[config.mk]
export PLATFORM = asap7
export DESIGN_NAME = pm_boot_loader
export DESIGN_NICKNAME = d
export VERILOG_FILES = /design/src/rtl/pm_boot_loader.sv
export SDC_FILE = /design/constraint.sdc
export NUM_CORES = 1
export LEC_CHECK = 0
export BUFFER_PORTS_ARGS = -buffer_cell BUFx2_ASAP7_75t_R
export CELL_PAD_IN_SITES_DETAIL_PLACEMENT = 1
export CELL_PAD_IN_SITES_GLOBAL_PLACEMENT = 2
export CORE_MARGIN = 1.2
export CORE_UTILIZATION = 41
export CORNER = BC
export CTS_CLUSTER_SIZE = 16
export DETAILED_ROUTE_END_ITERATION = 12
export GPL_TIMING_DRIVEN = 0
export PLACE_DENSITY_LB_ADDON = 0.08
export SYNTH_ARGS = -nofsm -noshare
export SYNTH_HDL_FRONTEND = slang
export SYNTH_SLANG_ARGS = --single-unit
[constraint.sdc]
# times in ps, capacitances in fF
create_clock -name i_clk -period 380 [get_ports i_clk]
set_clock_uncertainty 15 [all_clocks]
set_input_delay 19 -clock i_clk [delete_from_list [all_inputs] [get_ports i_clk]]
set_output_delay 19 -clock i_clk [all_outputs]
set_load 10 [all_outputs]
[src/rtl/pm_boot_loader.sv]
// pm_boot_loader: byte-stream boot loader for program memory.
// Assembles a framed byte stream (LEN_LO, LEN_HI, N x {DATA_LO, DATA_HI}[, CHK])
// into 16-bit program-memory writes and holds the core in reset until the
// image has been accepted.
// Optional feature macro: BOOT_CHECKSUM_EN adds the trailing XOR checksum byte
// and its check; without it the frame ends after the last data word.
module pm_boot_loader #(
  parameter int          ADDR_W    = 10,
  parameter logic [15:0] BASE_ADDR = 16'h0
) (
  input  logic        i_clk,
  input  logic        i_reset,
  input  logic        i_rx_valid,
  input  logic [7:0]  i_rx_data,
  output logic        o_rx_ready,
  input  logic        i_rearm,
  output logic        o_pm_we,
  output logic [15:0] o_pm_addr,
  output logic [15:0] o_pm_wdata,
  output logic        o_core_reset,
  output logic        o_done,
  output logic        o_error
);

  typedef enum logic [2:0] {
    S_LEN_LO,
    S_LEN_HI,
    S_DATA_LO,
    S_DATA_HI,
    S_CHK,
    S_DONE,
    S_ERROR
  } state_t;

  // Largest legal word count: the full program memory.
  localparam logic [16:0] CAP = 17'd1 << ADDR_W;

  state_t      state_q;
  logic        rx_ready_q;
  logic        pm_we_q;
  logic [15:0] pm_addr_q;
  logic [15:0] pm_wdata_q;
  logic        core_reset_q;
  logic        done_q;
  logic        error_q;
  logic [15:0] len_q;
  logic [15:0] idx_q;
  logic [7:0]  lo_q;
`ifdef BOOT_CHECKSUM_EN
  logic [7:0]  chk_q;
`endif

  logic        rx_fire_d;
  logic [15:0] len_d;
  logic [15:0] wr_addr_d;
  logic        len_ovf_d;
  logic        last_word_d;

  // Byte handshake and values derived from the byte on the bus this cycle.
  always_comb begin
    rx_fire_d   = i_rx_valid & rx_ready_q;
    len_d       = {i_rx_data, len_q[7:0]};
    wr_addr_d   = BASE_ADDR + idx_q;
    len_ovf_d   = {1'b0, len_d} > CAP;
    last_word_d = (idx_q == len_q - 16'd1);
  end

  // Frame FSM with all outputs registered.
  always_ff @(posedge i_clk or posedge i_reset) begin
    if (i_reset) begin
      state_q      <= S_LEN_LO;
      rx_ready_q   <= 1'b1;
      pm_we_q      <= 1'b0;
      pm_addr_q    <= BASE_ADDR;
      pm_wdata_q   <= 16'h0;
      core_reset_q <= 1'b1;
      done_q       <= 1'b0;
      error_q      <= 1'b0;
      len_q        <= 16'h0;
      idx_q        <= 16'h0;
      lo_q         <= 8'h0;
`ifdef BOOT_CHECKSUM_EN
      chk_q        <= 8'h0;
`endif
    end else begin
      // Write strobe is a single-cycle pulse.
      pm_we_q <= 1'b0;
`ifdef BOOT_CHECKSUM_EN
      // Running XOR covers every accepted byte, the length bytes included.
      if (rx_fire_d) chk_q <= chk_q ^ i_rx_data;
`endif
      case (state_q)
        S_LEN_LO: begin
          if (rx_fire_d) begin
            len_q[7:0] <= i_rx_data;
            state_q    <= S_LEN_HI;
          end
        end
        S_LEN_HI: begin
          if (rx_fire_d) begin
            len_q <= len_d;
            if (len_ovf_d) begin
              state_q    <= S_ERROR;
              error_q    <= 1'b1;
              rx_ready_q <= 1'b0;
            end else if (len_d == 16'h0) begin
`ifdef BOOT_CHECKSUM_EN
              state_q      <= S_CHK;
`else
              state_q      <= S_DONE;
              done_q       <= 1'b1;
              core_reset_q <= 1'b0;
              rx_ready_q   <= 1'b0;
`endif
            end else begin
              state_q <= S_DATA_LO;
            end
          end
        end
        S_DATA_LO: begin
          if (rx_fire_d) begin
            lo_q    <= i_rx_data;
            state_q <= S_DATA_HI;
          end
        end
        S_DATA_HI: begin
          if (rx_fire_d) begin
            pm_we_q    <= 1'b1;
            pm_addr_q  <= wr_addr_d;
            pm_wdata_q <= {i_rx_data, lo_q};
            idx_q      <= idx_q + 16'd1;
            if (last_word_d) begin
`ifdef BOOT_CHECKSUM_EN
              state_q      <= S_CHK;
`else
              state_q      <= S_DONE;
              done_q       <= 1'b1;
              core_reset_q <= 1'b0;
              rx_ready_q   <= 1'b0;
`endif
            end else begin
              state_q <= S_DATA_LO;
            end
          end
        end
        S_CHK: begin
`ifdef BOOT_CHECKSUM_EN
          if (rx_fire_d) begin
            rx_ready_q <= 1'b0;
            if ((chk_q ^ i_rx_data) == 8'h0) begin
              state_q      <= S_DONE;
              done_q       <= 1'b1;
              core_reset_q <= 1'b0;
            end else begin
              state_q <= S_ERROR;
              error_q <= 1'b1;
            end
          end
`else
          // Unreachable without the checksum byte; recover to a safe start.
          state_q <= S_LEN_LO;
`endif
        end
        S_DONE, S_ERROR: begin
          if (i_rearm) begin
            state_q      <= S_LEN_LO;
            rx_ready_q   <= 1'b1;
            core_reset_q <= 1'b1;
            done_q       <= 1'b0;
            error_q      <= 1'b0;
            idx_q        <= 16'h0;
`ifdef BOOT_CHECKSUM_EN
            chk_q        <= 8'h0;
`endif
          end
        end
        default: begin
          state_q <= S_LEN_LO;
        end
      endcase
    end
  end

  assign o_rx_ready   = rx_ready_q;
  assign o_pm_we      = pm_we_q;
  assign o_pm_addr    = pm_addr_q;
  assign o_pm_wdata   = pm_wdata_q;
  assign o_core_reset = core_reset_q;
  assign o_done       = done_q;
  assign o_error      = error_q;

endmodule

# == Word level (Yosys, flattened, before mapping) ==
# Cells that the tools add are included.
# Widths: inputs -> output; s select.
# op_classes
add_sub_neg,2
multipliers,0
div_mod_pow,0
magnitude_cmp,1
eq_ne,16
shifts,0
mux,36
n_bitwise,2
n_reduce_logical,15
# op_table
operator,n
$mux 16,2
$pmux 16 s2,1
$mux 3,8
$mux 1,18
$ne 2x2->1 const B,9
$add 16x1->16 const B,1
$eq 16x16->1,1
$gt 16x11->1 const B,1
$logic_not 16->1,1
$pmux 8 s2,1
$sub 16x1->16 const B,1
$pmux 3 s5,1
$pmux 1 s3,3
$mux 8,1
$reduce_and 7->1,1
$eq 3x2->1 const B,2
$eq 3x3->1 const B,2
$reduce_and 2->1,3
$reduce_and 3->1,2
$reduce_and 6->1,1
$reduce_and 5->1,1
$reduce_and 4->1,1
$reduce_bool 2->1,2
$eq 3x1->1 const B,1
other kinds (7),7
# word_totals
regBits,80
latchBits,0
ram_bits,0
mem_bits_ro,0
in_bits,12
memories,0

# == Logic depth before layout (Yosys ltp) ==
# Gate-level depths: netlist (run 1).
# logic_depth
word_depth,5
ltp_mapped,8

# == Worst setup path after synthesis (run 1) ==
# No wires, ideal clock.
# synth_timing
kind,register -> register
from,register len_q[2]
to,register state_q[0]
setup_time_ps,15.5
arrival_ps,240.2
required_ps,349.5
path_slack_ps,109.4
stages_incl_launch_ff,8
n_path_buf,0
synth_period_minus_slack_ps,270.6
path_cell_list,DFFASRHQNx1 AND5x2 AND3x1 XNOR2x2 OR5x1 OR5x1 OA211x2 OAI22x1
# synth_between
elab_chain_cells,5
word_cells_on_any_way,10
# synth_lines
item,line,text
"start, declared",46,logic [15:0] len_q;
"start signal, assigned",95,len_q[7:0] <= i_rx_data;
"start signal, assigned",101,len_q <= len_d;
$sub 16x1->16 / $logic_not 16->1 (equally long branches),"65, 106",
$eq 16x16->1 / $mux 3 (equally long branches),"65, 106",
"$mux 3, on equally long branches","132, 102",
"$mux 3, on equally long branches","127, 100",
$pmux 3 s5 *,92,case (state_q)
"end signal, assigned",71,state_q <= S_LEN_LO;
"end signal, assigned",96,state_q <= S_LEN_HI;
"end signal, assigned",136,state_q <= S_DONE;
"end, declared",38,state_t state_q;
# Mark *: on every way between the ends. The rest lies on a longest branch, timed or not. The select of a mux whose other input is x is not followed.
# A chain may end at the register's enable or synchronous reset.

# == Worst setup path after layout (run 1) ==
# layout_timing
from,register len_q[0]
to,register state_q[0]
# The elaborated chain is that of the path after synthesis.

==> flow_metrics.env, run 1 <==
export IMPL_cp_end_kind="flop"
export IMPL_wl_per_cell_um=2.02
export IMPL_multi_input_area_um2=27.6
export IMPL_period_share=0.775
export IMPL_dp_cells=638
export IMPL_antenna_cells=0
export IMPL_synth_comb_area_leader="simple AND/OR/NAND/NOR gates"
export IMPL_final_nets=607
export IMPL_wl_m2_um=549
export IMPL_clock_path_buffers=2
export IMPL_cts_tree="done"
export IMPL_fmax_ghz=3.40
export IMPL_total_power_uw=1810
export IMPL_ys_warn_count=1
export IMPL_cts_inserted_buffers=9
export IMPL_synth_async_reset_ratio=1.00
export IMPL_pre_cts_slack_ps=91.4
export IMPL_die_area_um2=215
export IMPL_syn2layout_area_growth_pct=23.3
export IMPL_tightest_slew_ps=65.4
export IMPL_p_seq_frac=0.348
export IMPL_io_buffers=48
export IMPL_seq_area_um2=30.3
export IMPL_power_share_switching=0.433
export IMPL_viasPerCell=6.35
export IMPL_drive_above_1_share=0.396
export IMPL_yosys_area_share_simple=0.225
export IMPL_m4_length_um=96
export IMPL_clkTransAtPathRegs_ps=19
export IMPL_grt_max_degree=42
export IMPL_synth_compound_area_frac=0.156
export IMPL_core_rowCount=44
export IMPL_synth_ff_type="DFFASRHQNx1"
export IMPL_place_area_um2=72.0
export IMPL_tns_ps=0
export IMPL_cellLeakagePower_uw=0.0398
export IMPL_layout_common_cells="BUFx2 (102), DFFASRHQNx1 (80), TIEHIx1 (80)"
export IMPL_cts_root_buf="BUFx4"
export IMPL_clock_sinks=80
export IMPL_power_density_nw_per_um2=23800
export IMPL_cts_setup_buffers=0
export IMPL_drc=0
export IMPL_first_global_vias=4198
export IMPL_critPathMaxFanout=7
export IMPL_die_x_um=14.7
export IMPL_hold_viol=0
export IMPL_comb_power_share=0.533
export IMPL_cp_arrival_ps=313
export IMPL_drv_cap=0
export IMPL_layout_cells_non_filler=687
export IMPL_setup_viol=0
export IMPL_slew_violations=0
export IMPL_ys_types=32
export IMPL_globalplace_congestion=0.532
export IMPL_ir_drop_mv=3.87
export IMPL_num_vias=4361
export IMPL_dp_hpwl_um=989
export IMPL_clk_latency_ps=48
export IMPL_seq_area_frac_synth=0.491
export IMPL_fin_crit_ps=294
export IMPL_syn_inst=421
export IMPL_rsz0062_at_grt="false"
export IMPL_n_fill_cell=987
export IMPL_fin_ws_ps=85.7
export IMPL_status="finished, final reports clean"
export IMPL_p_sw_uw=786
export IMPL_syn_area_um2=61.8
export IMPL_drtAntennaViolNets=0
export IMPL_hold_class="in2reg"
export IMPL_start_util=0.426
export IMPL_wl_um=1390
export IMPL_ys_seq_elements=80
export IMPL_slew_limit_headroom=0.796
export IMPL_io_pins=49
export IMPL_synthAdderAreaFrac=0
export IMPL_grt_pass1_wl_um=2200
export IMPL_worst_ep_required_time_ps=398
export IMPL_critPathKind="reg2reg"
export IMPL_ys_top_cells_by_area="DFFASRHQNx1 (49%), OA21x2 (9.9%), NAND2x1 (8.6%), INVx1 (3.5%), XOR2x2 (3.1%)"
export IMPL_cts_htree_levels=3
export IMPL_avgSynthCellArea_um2=0.147
export IMPL_critPathLaunchType="flop"
export IMPL_synth_xor_area_frac=0.0656
export IMPL_fin_area_um2=76.2
export IMPL_layout_cells_most_common="BUFx2"
export IMPL_synth_area_leader_cell="DFFASRHQNx1"
export IMPL_coreArea_um2=145
export IMPL_drt_initial_drc_count=80
export IMPL_grt_usage=0.0823
export IMPL_dr_wl_m3_um=694
export IMPL_fp_dieH_um=14.7
export IMPL_first_pass_iters=4
export IMPL_clkPwrFrac=0.119
export IMPL_synth_top_cell_area_share=0.491
export IMPL_p_int_uw=1030
export IMPL_grt_overflow_total=0
export IMPL_r2r_slack_ps=86
-- flip-flops by register name (all words and copies together) (netlist names) --
signal and count:
idx_q 16, len_q 16, o_pm_addr 16, o_pm_wdata 16, lo_q 8, state_q 3, o_core_reset 1, o_done 1
o_error 1, o_pm_we 1, o_rx_ready 1
-- cells in the mapped netlist (all sizes together), types with 12 or more instances --
master,number
OR3,21
XOR2,12
OR2,14
XNOR2,13
AND3,19
NAND2,61
OA21,60
AND2,13
DFFASRHQN,80
INV,51
AO21,12
BUF,21
-- critical path: stages (launching register included) --
cell,delay (ps)
DFFASRHQNx1,61
AND5x2,40
AND3x1,23
XNOR2x2,25
OR5x1,32
OR5x1,39
OA211x2,29
OAI22x1,11
-- layout make-up --
class                   count  share of cell area
plain buffers              21              0.0212
clock buffers              12              0.0191
clock inverters             3             0.00383
inverters                  51              0.0297
multi-input cells         268               0.362
flip-flops and latches     80               0.398
well taps                  88              0.0337
tie cells                  80              0.0459
repair buffers             84              0.0869
-- power by group through the flow --
stage / clock, µW / sequential, µW / combinational, µW
final: 216 / 631 / 967
after global routing: 228 / 640 / 1000
after CTS: 219 / 632 / 971
after detailed placement: 0 / 642 / 955
after global placement: 0 / 643 / 943
after floorplan: 0 / 626 / 814
-- cells by family after synthesis --
family | after synthesis
other | 1
DFF | 80
AOI/OAI and AO/OA | 92
xor gates and xnor gates | 25
and+or+nand+nor | 151
buffers and inverters | 72
-- timing repair --
action / CTS / global route
hold endpoints to repair: 118 / 3
resized for setup: 0 / 0
hold buffers: 31 / 3
endpoints found under the setup margin: 0 / 0
-- through the flow --
step           utilization  hold WS (ps)
2_1_floorplan            -          8.88
3_3_place_gp         0.492          24.3
3_5_place_dp         0.496          11.8
4_1_cts              0.524         0.188
5_1_grt              0.526         0.283
6_report             0.526          1.33
-- metal layers --
metal	track usage	share of wire
M2	0.184	0.40
M3	0.164	0.50
M4	0.0239	0.069
M5	0.0302	0.035
M6	0	0
M7	0	0
-- worst paths after layout --
kind | depth (start not counted) | endpoint | start
worst max register to register | 7 | state_q[0] | len_q[0]
worst min-delay path | 4 | lo_q[7] | i_rx_data[7]
min in group asynchronous | 7 | o_pm_wdata[1] | i_reset
max in group asynchronous | 8 | o_rx_ready | i_reset
worst min register to register | 1 | o_done | o_done
worst max-delay path | 7 | state_q[0] | len_q[0]
Note: power is estimated with default switching activity, not from simulation.
==> inputs of run 2 (changes only) <==
CORE_UTILIZATION = 37   (was 41)
clock period = 250 ps   (was 380 ps; I/O delays follow)
==> flow_metrics.env, run 2 (same netlist as run 1, synthesis figures left out) <==
export IMPL_drtAntennaViolNets=0
export IMPL_viasPerCell=6.28
export IMPL_core_rowCount=47
export IMPL_setup_viol=6
export IMPL_cts_tree="done"
export IMPL_die_x_um=15.3
export IMPL_first_pass_iters=3
export IMPL_fp_dieH_um=15.3
export IMPL_fmax_ghz=3.64
export IMPL_crit_slowest_cell="DFFASRHQNx1"
export IMPL_slowest_delay_ps=45
export IMPL_hold_class="in2reg"
export IMPL_cellLeakagePower_uw=0.0431
export IMPL_rsz0062_at_grt="true"
export IMPL_grt_pass1_wl_um=2250
export IMPL_critPathKind="reg2reg"
export IMPL_layout_cells_non_filler=723
export IMPL_slew_violations=0
export IMPL_num_vias=4539
export IMPL_dp_cells=644
export IMPL_period_share=1.10
export IMPL_syn2layout_area_growth_pct=28.1
export IMPL_n_fill_cell=1136
export IMPL_wl_per_cell_um=1.95
export IMPL_status="finished, violations left"
export IMPL_tns_ps=-124
export IMPL_slew_limit_headroom=0.801
export IMPL_io_buffers=48
export IMPL_drt_initial_drc_count=71
export IMPL_pre_cts_slack_ps=-28.6
export IMPL_clk_latency_ps=49
export IMPL_antenna_cells=0
export IMPL_critPathLaunchType="flop"
export IMPL_fin_crit_ps=275
export IMPL_clkTransAtPathRegs_ps=20
export IMPL_tightest_slew_ps=63.8
export IMPL_clock_sinks=80
export IMPL_cp_end_kind="flop"
export IMPL_layout_common_cells="BUFx2 (104), DFFASRHQNx1 (80), TIEHIx1 (80)"
export IMPL_globalplace_congestion=0.541
export IMPL_critPathTopFamily="simple AND/OR/NAND/NOR gates"
export IMPL_cts_root_buf="BUFx4"
export IMPL_grt_max_degree=40
export IMPL_drv_cap=0
export IMPL_layout_cells_most_common="BUFx2"
export IMPL_grt_overflow_total=0
export IMPL_fin_util=0.486
export IMPL_grt_usage=0.0770
export IMPL_io_pins=49
export IMPL_coreArea_um2=163
export IMPL_drive_above_1_share=0.432
export IMPL_drc=0
export IMPL_path_buf_inv=2
export IMPL_dp_hpwl_um=978
export IMPL_critPathMaxFanout=5
export IMPL_cp_arrival_ps=294
export IMPL_total_power_uw=2850
export IMPL_die_area_um2=235
export IMPL_final_nets=636
export IMPL_wl_um=1410
export IMPL_cts_inserted_buffers=9
export IMPL_start_util=0.379
export IMPL_cts_htree_levels=3
export IMPL_worst_ep_required_time_ps=269
export IMPL_crit_chain="BUFx6f -> AND5x2 -> BUFx6f -> XNOR2x1 -> OR3x1 -> OA211x2 -> OR5x1 -> OA211x2 -> OAI22x1"
export IMPL_hold_viol=0
export IMPL_clock_path_buffers=2
export IMPL_ir_drop_mv=6.37
export IMPL_first_global_vias=4378
export IMPL_violations="setup timing"
export IMPL_fin_ws_ps=-24.8
export IMPL_power_density_nw_per_um2=36000
[run 2: cell count changes in the layout (fill, tap and decap cells not counted), moves of 2 or more]
cell,previous run,this run
BUFx3,1,25
BUFx6f,1,4
INVx4,1,3
BUFx2,102,104
AO21x1,12,9
AO21x2,0,3
[run 2: repair_timing]
| item | CTS | global route |
|---|---|---|
| resized for setup | 9 | 1 |
| setup endpoints to repair | 23 | 10 |
| hold buffers | 42 | 0 |
| setup buffers | 17 | 5 |
| endpoints found under the hold margin | 118 | 0 |
| pin swaps | 12 | 3 |
[run 2: cell type report]
class | count | area, µm² | area share
flip-flops and latches | 80 | 30.3 | 0.383
multi-input cells | 268 | 27.7 | 0.350
repair buffers | 114 | 9.19 | 0.116
tie cells | 80 | 3.50 | 0.0442
well taps | 94 | 2.74 | 0.0346
inverters | 51 | 2.26 | 0.0285
plain buffers | 20 | 1.74 | 0.0219
clock buffers | 11 | 1.22 | 0.0155
clock inverters | 5 | 0.467 | 0.00589
[run 2: path summary, 6_finish.rpt]
| check | from | endpoint | slack, ps | cells past startpoint |
|---|---|---|---|---|
| setup / recovery | len_q[1] | state_q[0] | -25 | 9 |
| hold / removal | i_rearm | o_done | 4 | 6 |
| setup reg to reg | len_q[1] | state_q[0] | -25 | 9 |
| hold reg to reg | o_done | o_done | 25 | 1 |
| max in group asynchronous | i_reset | o_rx_ready | 159 | 7 |
| min in group asynchronous | i_reset | o_pm_wdata[4] | 11 | 7 |
[run 2: report_power, final]
part	internal, µW	leakage (µW)	switching, µW	total [µW]
logic	714	0.0323	887	1600
clock network	132	0.00132	187	320
registers	778	0.00944	154	932
total	1620	0.0431	1230	2850
[run 2: stage by stage]
stage / cell area [µm²] / hold WS (ps)
2_1_floorplan: 65.4 / 2.38
3_3_place_gp: 71.6 / 21.7
3_5_place_dp: 72.3 / 9.15
4_1_cts: 78.8 / 1.70
5_1_grt: 79.2 / 2.07
6_report: 79.2 / 4.21
[run 2: tightest hold or removal path: cells and delay by family]
| kind | cells | cell delay [ps] |
|---|---|---|
| and+or+nand+nor | 1 | 16 |
| buffers and inverters | 4 | 47 |
| AOI/OAI and AO/OA | 1 | 6 |
[run 2: routing by layer]
layer | GRT usage | routed length [µm]
M7 | 0 | 0
M6 | 0 | 0
M5 | 0.0236 | 45
M4 | 0.0155 | 71
M3 | 0.157 | 705
M2 | 0.179 | 589
